File: src/rtl/apb_master_arb.sv
// Two-requester APB master: round-robin arbitration in front of a single
// IDLE/SETUP/ACCESS APB sequencer with a bounded wait-state timeout.
module apb_master_arb #(
    parameter int AWD = 16,
    parameter int DWD = 32,
    parameter int TMO = 16
) (
    input  logic           pclk,
    input  logic           reset,
    input  logic [1:0]     req,
    input  logic [AWD-1:0] req_addr0,
    input  logic [AWD-1:0] req_addr1,
    input  logic [1:0]     req_wr,
    input  logic [DWD-1:0] req_wdata0,
    input  logic [DWD-1:0] req_wdata1,
    output logic [1:0]     done,
    output logic           err,
    output logic [DWD-1:0] rdata,
    output logic [AWD-1:0] paddr,
    output logic           psel,
    output logic           penable,
    output logic           pwrite,
    output logic [DWD-1:0] pwdata,
    input  logic [DWD-1:0] prdata,
    input  logic           pready,
    input  logic           pslverr
);

    typedef enum logic [1:0] {
        IDLE   = 2'd0,
        SETUP  = 2'd1,
        ACCESS = 2'd2
    } state_t;

    localparam logic [7:0] TMO_LAST = 8'(TMO - 1);

    state_t         state_q, state_d;
    logic           grant_q, grant_d;
    logic           last_q, last_d;
    logic [7:0]     wcnt_q, wcnt_d;
    logic [AWD-1:0] paddr_q, paddr_d;
    logic           pwrite_q, pwrite_d;
    logic [DWD-1:0] pwdata_q, pwdata_d;
    logic [1:0]     done_q, done_d;
    logic           err_q, err_d;
    logic [DWD-1:0] rdata_q, rdata_d;
    logic           win_s;

    // Round-robin pick: on contention the requester not granted last time wins.
    always_comb begin
        if (req == 2'b11) begin
            win_s = ~last_q;
        end else if (req[1]) begin
            win_s = 1'b1;
        end else begin
            win_s = 1'b0;
        end
    end

    // Next-state, command capture and completion status.
    always_comb begin
        state_d  = state_q;
        grant_d  = grant_q;
        last_d   = last_q;
        wcnt_d   = wcnt_q;
        paddr_d  = paddr_q;
        pwrite_d = pwrite_q;
        pwdata_d = pwdata_q;
        done_d   = 2'b00;
        err_d    = 1'b0;
        rdata_d  = rdata_q;
        case (state_q)
            IDLE: begin
                if (req != 2'b00) begin
                    state_d  = SETUP;
                    grant_d  = win_s;
                    last_d   = win_s;
                    paddr_d  = win_s ? req_addr1 : req_addr0;
                    pwrite_d = req_wr[win_s];
                    pwdata_d = win_s ? req_wdata1 : req_wdata0;
                end else begin
                    state_d = IDLE;
                end
            end
            SETUP: begin
                state_d = ACCESS;
                wcnt_d  = 8'd0;
            end
            ACCESS: begin
                // pready wins over a coincident timeout.
                if (pready) begin
                    state_d = IDLE;
                    done_d  = grant_q ? 2'b10 : 2'b01;
                    err_d   = pslverr;
                    if (!pwrite_q) begin
                        rdata_d = prdata;
                    end else begin
                        rdata_d = rdata_q;
                    end
                end else if (wcnt_q == TMO_LAST) begin
                    state_d = IDLE;
                    done_d  = grant_q ? 2'b10 : 2'b01;
                    err_d   = 1'b1;
                end else begin
                    wcnt_d = wcnt_q + 8'd1;
                end
            end
            default: begin
                state_d = IDLE;
            end
        endcase
    end

    // State and datapath registers.
    always_ff @(posedge pclk or posedge reset) begin
        if (reset) begin
            state_q  <= IDLE;
            grant_q  <= 1'b0;
            last_q   <= 1'b1;
            wcnt_q   <= 8'd0;
            paddr_q  <= '0;
            pwrite_q <= 1'b0;
            pwdata_q <= '0;
            done_q   <= 2'b00;
            err_q    <= 1'b0;
            rdata_q  <= '0;
        end else begin
            state_q  <= state_d;
            grant_q  <= grant_d;
            last_q   <= last_d;
            wcnt_q   <= wcnt_d;
            paddr_q  <= paddr_d;
            pwrite_q <= pwrite_d;
            pwdata_q <= pwdata_d;
            done_q   <= done_d;
            err_q    <= err_d;
            rdata_q  <= rdata_d;
        end
    end

    assign psel    = (state_q != IDLE);
    assign penable = (state_q == ACCESS);
    assign paddr   = paddr_q;
    assign pwrite  = pwrite_q;
    assign pwdata  = pwdata_q;
    assign done    = done_q;
    assign err     = err_q;
    assign rdata   = rdata_q;

endmodule

File: config.mk
export PLATFORM = ihp-sg13g2
export DESIGN_NAME = apb_master_arb
export DESIGN_NICKNAME = d
export VERILOG_FILES = /design/src/rtl/apb_master_arb.sv
export SDC_FILE = /design/constraint.sdc
export NUM_CORES = 1
export LEC_CHECK = 0
export ABC_AREA = 1
export BUFFER_PORTS_ARGS = -buffer_cell sg13g2_buf_1
export CORE_MARGIN = 20
export CORE_UTILIZATION = 51
export CTS_CLUSTER_DIAMETER = 120
export DETAILED_ROUTE_END_ITERATION = 10
export GPL_ROUTABILITY_DRIVEN = 1
export PLACE_DENSITY_LB_ADDON = 0.2
export SLEW_MARGIN = 20
export SYNTH_ARGS = -nofsm -noshare
export SYNTH_HDL_FRONTEND = slang
export SYNTH_SLANG_ARGS = --single-unit
File: constraint.sdc
create_clock -name pclk -period 5.9 [get_ports pclk]
set_input_delay 1.18 -clock pclk [delete_from_list [all_inputs] [get_ports pclk]]
set_output_delay 1.18 -clock pclk [all_outputs]
set_load 0.1 [all_outputs]
# Yosys cells after proc, flatten, opt, wreduce, memory -nomap -nowiden
# Index checks and enable logic that the tools add are counted.
[classes]
n_addsub = 1
multipliers = 0
div = 0
n_lt_le_gt_ge = 1
eq_ne = 7
shift = 0
muxes = 20
n_bitwise = 2
n_reduce_logical = 7
[op_table]
columns = ["cell", "n"]
rows = [
  ["32-bit 2-to-1 mux", 1],
  ["16-bit 2-to-1 mux", 1],
  ["8-bit 2-to-1 mux", 2],
  ["8-bit case mux with 2 select lines", 1],
  ["2-bit 2-to-1 mux", 6],
  ["8-bit by 1-bit adder with 8-bit output (second input constant)", 1],
  ["8-bit by 4-bit equality test with 1-bit output (second input constant)", 1],
  ["1-bit 2-to-1 mux", 8],
  ["2-bit case mux with 3 select lines", 1],
  ["3-bit AND reduction", 2],
  ["2-bit nonzero test", 3],
  ["2-bit equality test (second input constant)", 2],
  ["2-bit != test (second input constant)", 2],
  ["3-bit by 1-bit != test with 1-bit output (second input constant)", 1],
  ["2-bit by 1-bit equality test with 1-bit output (second input constant)", 1],
  ["2-bit zero test", 1],
  ["1-bit by 2-bit < comparator with 1-bit output (second input constant)", 1],
  ["1-bit inverter", 2],
  ["2-bit AND reduction", 1],
]
[totals]
ff_bits = 96
latch_bits = 0
ramBits = 0
romBits = 0
output_inout_bits = 86
elab_cells = 48
mem_count = 0

# Longest topological paths before layout
# Gate-level depths: netlist of the first run.
[logic_depth]
word_depth = 4
mapped_depth = 9

# Worst setup path after synthesis of the first run
# OpenSTA, ideal clock, no wires.
[synth_path]
path_type = "in2reg"
from = "in req[1]"
to = "reg paddr_q[10], in the netlist paddr[10]"
setup_time_ns = 0.127
arrival_time_ns = 1.728
t_required_ns = 5.773
path_slack_ns = 4.045
cell_stages = 7
path_buffers = 2
cell_sequence = "inv_1 -> a21oi_1 -> and2_1 -> buf_1 -> buf_1 -> a22oi_1 -> o21ai_1"
[synth_between]
elab_chain_len = 3
word_cells_on_any_way = 6
cone_classes = "1 x eq/ne; 3 x mux; 2 x reduce/logical"
[synth_rtl]
columns = ["item", "line", "rtl"]
rows = [
  ["start: declaration", "10", "input logic [1:0] req,"],
  ["2-bit equality test or 1-bit 2-to-1 mux (tied branches)", "51, 53", ""],
  ["1-bit 2-to-1 mux", "51", "if (req == 2'b11) begin"],
  ["16-bit 2-to-1 mux", "78", "paddr_d = win_s ? req_addr1 : req_addr0;"],
  ["end signal: assignment", "132", "paddr_q <= paddr_d;"],
  ["end: declaration", "41", "logic [AWD-1:0] paddr_q, paddr_d;"],
]
# Several ways; a longest one is shown, not always the timed one.
# A chain may end at the register's enable or synchronous reset.

# Final worst setup path of the first run
[layout_path]
from = "in req[0]"
to = "reg pwdata_q[26], in the netlist pwdata[26]"
[layout_between]
elab_chain_len = 3
word_cells_on_any_way = 5
cone_classes = "1 x eq/ne; 2 x mux; 2 x reduce/logical"
[layout_rtl]
columns = ["item", "line", "rtl"]
rows = [
  ["2-bit equality test", "51", ""],
  ["1-bit 2-to-1 mux", "51", ""],
  ["32-bit 2-to-1 mux", "80", "pwdata_d = win_s ? req_wdata1 : req_wdata0;"],
  ["end signal: assignment", "134", "pwdata_q <= pwdata_d;"],
  ["end: declaration", "43", "logic [DWD-1:0] pwdata_q, pwdata_d;"],
]
# Several ways; a longest one is shown, not always the timed one.

==> results.txt, run 1 <==
Status -> finished, violations left
Failing checks -> fanout limit
Main combinational cell family by area after synthesis -> simple AND/OR/NAND/NOR gates
Synth Register Bits -> 96
Postcts setup bufs -> 0
Commonest non-fill, non-tap cells in the layout -> buf_1, nand2_1, dfrbpq_1, nand3_1, mux2_1
Worst Tran Pin Value -> 0.456 ns
Hold WC Path Type -> flop to flop
Clock Tree Root -> buf_4
DRT antenna net count -> 0
Floorplan die width -> 161 um
# setup viols final -> 0
Ant. Diodes -> 0
Metal3 WL post-DR -> 8.64 mm
Metal2 WL -> 9.21 mm
Share of layout cells above drive strength 1 -> 3.50%
First-pass GRT wire length -> 27.7 mm
Fmax -> 0.427 GHz
Worst skew pair latency -> 0.33 ns
Final TNS setup -> 0 ns
WP buf/inv -> 5
Wire length on Metal4 -> 310 um
Post-Route WL -> 18.2 mm
Tmin final -> 2.34 ns
RSZ-0062 raised after global routing -> false
Synthesized net count -> 538
Starting density of the core -> 52.9%
CTS tree -> built
Boundary pin count -> 222
Largest cells by area after synthesis -> dfrbpq_1, nand2_1, mux2_1
Clock sinks -> 96
Synthesized area -> 0.00747 sq mm
Post-route DRC -> 0
Slowest stage delay, CP -> 0.26 ns
Post-route clock period utilization -> 39.7%
Critical path cell sequence -> buf_1, o21ai_1, nor2_1, buf_1, buf_1, buf_1, buf_1, nand2_1, nand3_1
Die height -> 161 um
Post-synthesis mux area share -> 7.78%
Pins over their slew limit -> 0
TAP cells -> 0
Post-synthesis xor/xnor area fraction -> 0%
Gate Count Post-Synth -> 402
Post-DR vias/cell -> 5.55
Total CTS buffers -> 17
Number of max-cap violations -> 0
GRT overflow -> 0
Maximum VDD drop -> 4.18 mV
Leading area contributor after synthesis -> dfrbpq_1
Layout area overhead -> 28.2%
Number of stages on the worst setup path -> 9
Synth warnings -> 1
Synth top area share -> 63.0%
Hold path depth -> 1
Post-DP Area -> 0.00918 sq mm
CP top delay family -> buffers and inverters
Post-synthesis sequential area ratio -> 63.0%
Final Cell Area -> 0.00957 sq mm
Most used cell, CP -> buf_1
Post-detail-place hpwl -> 15.4 mm
GRT Overall Usage -> 9.53%
CP Class -> input pin to flop
Initial antenna violation count -> 0
CTS clock-pin slew for the worst setup and hold paths -> 0.04 ns
# H-tree levels -> 4
Die area -> 0.0259 sq mm
# hold bufs at CTS -> 0
Max-fanout violation count -> 1
Leakage -> 0.343 uW
Nets -> 796
Yosys cell types -> 22
Compound-cell area share of the yosys netlist -> 5.75%
Skew final -> 0.00369 ns
Synth Area per Inst -> 18.6 sq um
Vias in the first global route -> 4028
Slew HR -> 81.8%
Placer Congestion -> 0.625
Commonest non-fill, non-tap cell in the layout -> buf_1
CTS resizes -> 0
Core area -> 0.0141 sq mm
Rows -> 31
Max Root-Sink Buffers -> 2
CP Data Required Time -> 6.11 ns
Slowest CP cell -> nor2_1
CP Data Arrival Time -> 2.56 ns
Worst setup EP type -> flop
Router iterations before antenna repair -> 4
Wire per inst -> 27.6 um
Detailed Route Iter0 Violations -> 146
Port bufs -> 221
Post-synthesis simple-gate area fraction -> 18.9%
Critical path startpoint category -> input pin
Power per cell area -> 342 mW/mm^2
FF-to-FF path depth -> 9
Critical path peak fanout -> 8
Fin. Hold Viols -> 0
Largest net degree at the start of global routing -> 17
Vias -> 3654
==> Yosys cell counts (all sizes together) <==
cell	n
nand2	122
dfrbpq	96
nand3	38
mux2	32
inv	30
buf	21
o21ai	19
a22oi	13
a21oi	10
nor2	10
a21o	2
nand2b	2
nand3b	2
nor2b	2
nor3	2
and2	1
==> power breakdown <==
group          total, uW  switching (uW)  internal, uW
combinational       1530            1260           272
clock                355             150           204
sequential          1390            95.8          1290
total               3270            1500          1770
==> worst reg2reg max path: cells and delay by family (launching register included) <==
kind | cells | stage delay [ns]
buffers and inverters | 4 | 0.73
flip-flops | 1 | 0.20
AND/OR/NAND/NOR | 4 | 0.53
AO/OA/AOI/OAI | 1 | 0.21
==> stage by stage <==
| stage | instances | util, % | worst slack, ns | hold slack, ns | power (uW) |
|---|---|---|---|---|---|
| 2_1_floorplan | 402 | - | 2.86 | 0.241 | 2650 |
| 3_3_place_gp | 641 | 65.0 | 3.29 | 0.251 | 2910 |
| 3_5_place_dp | 641 | 65.0 | 3.23 | 0.257 | 2940 |
| 4_1_cts | 658 | 67.8 | 3.57 | 0.271 | 3290 |
| 5_1_grt | 658 | 67.8 | 3.36 | 0.296 | 3400 |
| 6_report | 658 | 67.8 | 3.56 | 0.268 | 3270 |
==> final timing paths <==
check	start	endpoint	slack (ns)
worst min-delay path	grant_q	done[0]	0.27
worst max register to register	state_q[0]	pwdata[26]	4.11
min in group asynchronous	reset	rdata[26]	1.19
max in group asynchronous	reset	pwdata[1]	3.80
worst max-delay path	req[0]	pwdata[26]	3.56
worst min register to register	grant_q	done[0]	0.27
==> flip-flops by register name, indices dropped and copies added (netlist names) <==
name and flops:
done 2, err 1, grant_q 1, last_q 1, paddr 16, pwdata 32
pwrite 1, rdata 32, state_q 2, wcnt_q 8
==> per-layer routing <==
layer / part of all wire, % / up-vias / GRT usage [%]
Metal1: - / 1912 / -
Metal4: 1.7 / 0 / 0.0175
Metal5: 0 / - / 0
Metal3: 48 / 59 / 15.7
Metal2: 51 / 1683 / 23.3
==> cells by family (layout without fill, tap and decap cells) <==
group	Yosys count	after routing
DFF	96	96
and+or+nand+nor	179	179
buffers and inverters	51	307
AOI/OAI and AO/OA	44	44
muxes	32	32
==> area by class of cell <==
class,count,area [sq um]
Fill cell,671,4550
Clock buffer,17,392
Multi-Input combinational cell,255,2420
Sequential cell,96,4700
Inverter,30,165
Timing Repair Buffer,260,1890
No activity file was read; power rests on OpenSTA's default activity.
==> run 2, diff against run 1 <==
- ABC_AREA: 1 -> 0
- CORE_UTILIZATION: 51 -> 47
- clock period: 5.9 -> 2.35 ns (I/O delays scaled with it)
==> run 2 against run 1 <==
- worst setup slack got worse by 2.8 ns
- die area increased by 5.4%
- combinational power increased by 150%
- largest cell class unchanged
- highest routed layer unchanged
- the run still ends with fanout limit unresolved
- final area decreased by 1.1%
- largest power group unchanged
- sequential share of layout area increased by 0.57 points
- clock skew decreased by 0.0018 ns
- core utilization decreased by 5.1 points
==> results.txt, run 2 <==
Status -> finished, violations left
Failing checks -> fanout limit
GRT Overall Usage -> 8.72% (-0.81 points)
Max-fanout violation count -> 1 (unchanged)
Most used DFF post-synth -> dfrbpq_1
Wire per inst -> 28.3 um (+2.5%)
Post-Route WL -> 17.6 mm (-3.0%)
Synth Area per Inst -> 20.4 sq um (+9.7%)
First-pass GRT wire length -> 26.0 mm (-6.0%)
Hold path depth -> 1 (unchanged)
Clock Tree Root -> buf_4
Max Root-Sink Buffers -> 2 (unchanged)
GRT overflow -> 0 (unchanged)
Port bufs -> 221 (unchanged)
Fin. Hold Viols -> 0 (unchanged)
Detailed Route Iter0 Violations -> 122 (-16%)
Die area -> 0.0273 sq mm (+5.4%)
Core area -> 0.0151 sq mm (+6.9%)
WP buf/inv -> 2 (-3)
Synth top area share -> 63.8% (+0.77 points)
Vias in the first global route -> 3740 (-7.1%)
Rows -> 32 (+3.2%)
Hold WS -> 0.278 ns (+0.0100 ns)
Placer Congestion -> 0.623 (-0.32%)
Yosys cell types -> 24 (+9.1%)
Slowest stage delay, CP -> 0.29 ns (+0.03 ns)
Number of max-cap violations -> 0 (unchanged)
Worst setup EP type -> output port
Fmax -> 0.622 GHz
FF-to-FF path depth -> 7 (-2)
Worst skew pair latency -> 0.33 ns (about the same)
Total CTS buffers -> 17 (unchanged)
Synth warnings -> 1 (unchanged)
CP Class -> flop to output port
Pins over their slew limit -> 0 (unchanged)
Nets -> 761 (-4.4%)
TAP cells -> 0 (unchanged)
# fillers -> 750 (+12%)
DRT antenna net count -> 0 (unchanged)
Postcts setup bufs -> 0 (unchanged)
Worst Tran Pin Value -> 0.446 ns (-0.00983 ns)
Ant. Diodes -> 0 (unchanged)
Power per cell area -> 857 mW/mm^2 (+150%)
# H-tree levels -> 4 (unchanged)
Layout area overhead -> 28.3% (about the same)
Post-DR vias/cell -> 5.58 (+0.42%)
Leakage -> 0.408 uW (+19%)
Vias -> 3474 (-4.9%)
Number of stages on the worst setup path -> 3 (-6)
Gate Count Post-Synth -> 362 (-10%)
Skew final -> 0.00194 ns (-0.00175 ns)
Floorplan die width -> 165 um (+2.7%)
# hold bufs at CTS -> 0 (unchanged)
Synthesized area -> 0.00738 sq mm (-1.2%)
Post-synthesis sequential area ratio -> 63.8% (+0.77 points)
Slowest CP cell -> buf_1
Largest net degree at the start of global routing -> 17 (unchanged)
Tmin final -> 1.61 ns
Hold WC Path Type -> flop to flop
Clock sinks -> 96 (unchanged)
Slew HR -> 82.2% (+0.39 points)
Most numerous cell in the Yosys netlist -> dfrbpq_1
Starting density of the core -> 48.9% (-4.0 points)
Maximum VDD drop -> 7.87 mV (+88%)
Critical path cell sequence -> nor2_1, inv_1, buf_1
Critical path startpoint category -> flop
RSZ-0062 raised after global routing -> false
Post-detail-place hpwl -> 15.0 mm (-2.4%)
Boundary pin count -> 222 (unchanged)
Synth Register Bits -> 96 (unchanged)
CTS clock-pin slew for the worst setup and hold paths -> 0.03 ns (about the same)
Router iterations before antenna repair -> 4 (unchanged)
Leading area contributor after synthesis -> dfrbpq_1
CTS resizes -> 0 (unchanged)
CP Data Arrival Time -> 1.14 ns (-1.42 ns)
Commonest non-fill, non-tap cells in the layout -> buf_1, dfrbpq_1, inv_1, o21ai_1, a22oi_1
Die height -> 165 um (+2.7%)
Synth top cells by count -> dfrbpq_1, inv_1, o21ai_1
Final TNS setup -> 0 ns (unchanged)
Critical path peak fanout -> 7 (-1)
Post-route clock period utilization -> 68.4%
CTS tree -> built
CP top delay family -> buffers and inverters
# setup viols final -> 0 (unchanged)
Largest cells by area after synthesis -> dfrbpq_1, mux2_1, a22oi_1
Share of layout cells above drive strength 1 -> 3.85% (+0.36 points)
Commonest non-fill, non-tap cell in the layout -> buf_1
CP Data Required Time -> 1.88 ns (-4.23 ns)
Initial antenna violation count -> 0 (unchanged)
Synthesized net count -> 498 (-7.4%)
Post-route DRC -> 0 (unchanged)
run 2: cell types whose count changed after synthesis, sizes merged, moves of 4 or more:
cell and change:
nor3 +5, nor4 +4, nor2 -4, inv +28, nand3 -37, nand2 -112
a22oi +37, o21ai +34, a21oi -4
run 2: logic make-up after synthesis:
| kind of cell | synth area share (%) |
|---|---|
| xor gates and xnor gates | 0.590 |
| muxes | 7.92 |
| and+or+nand+nor | 5.12 |
| buffers and inverters | 7.48 |
| DFF | 63.8 |
| AOI/OAI and AO/OA | 15.1 |
run 2: per-stage QoR:
step	instance area, sq um	power (uW)	worst slack (ns)	std cells	utilization, %
finish	9460	8110	0.741	623	62.7
global route	9460	8440	0.622	623	62.7
CTS	9460	8170	0.724	623	62.7
detailed placement	9070	7270	0.630	606	60.1
global placement	9070	7230	0.698	606	60.1
floorplan	7380	6600	0.0172	362	-
run 2: area by class of cell:
type	count	area (sq um)	share of cell area (%)
Clock buffer	17	392	4.14
Inverter	58	316	3.34
Multi-Input combinational cell	187	2120	22.4
Sequential cell	96	4700	49.7
Timing Repair Buffer	265	1930	20.4
run 2: routing by layer:
metal / track usage, % / wire [um] / vias to the layer above
Metal1: - / - / 1859
Metal2: 18.8 / 7940 / 1561
Metal3: 16.3 / 9490 / 54
Metal4: 0.0337 / 188 / 0
Metal5: 0 / 0 / -
run 2: final timing paths:
check / slack, ns / to / startpoint
max in group asynchronous: 1.27 / rdata[0] / reset
max reg2reg: 0.80 / pwdata[25] / state_q[1]
min reg2reg: 0.28 / done[0] / grant_q
max: 0.74 / psel / state_q[1]
min: 0.28 / done[0] / grant_q
min in group asynchronous: 0.47 / grant_q / reset
run 2: worst register-to-register path, stage delays in order, from the launching register on:
cell	delay, ns
dfrbpq_1	0.23
nor2_1	0.21
o21ai_1	0.17
inv_1	0.15
buf_1	0.18
buf_1	0.20
buf_1	0.20
o21ai_1	0.08
run 2: report_power, final:
part           switching [uW]  internal [uW]
registers                 241           3230
logic                    3090            669
clock network             366            513
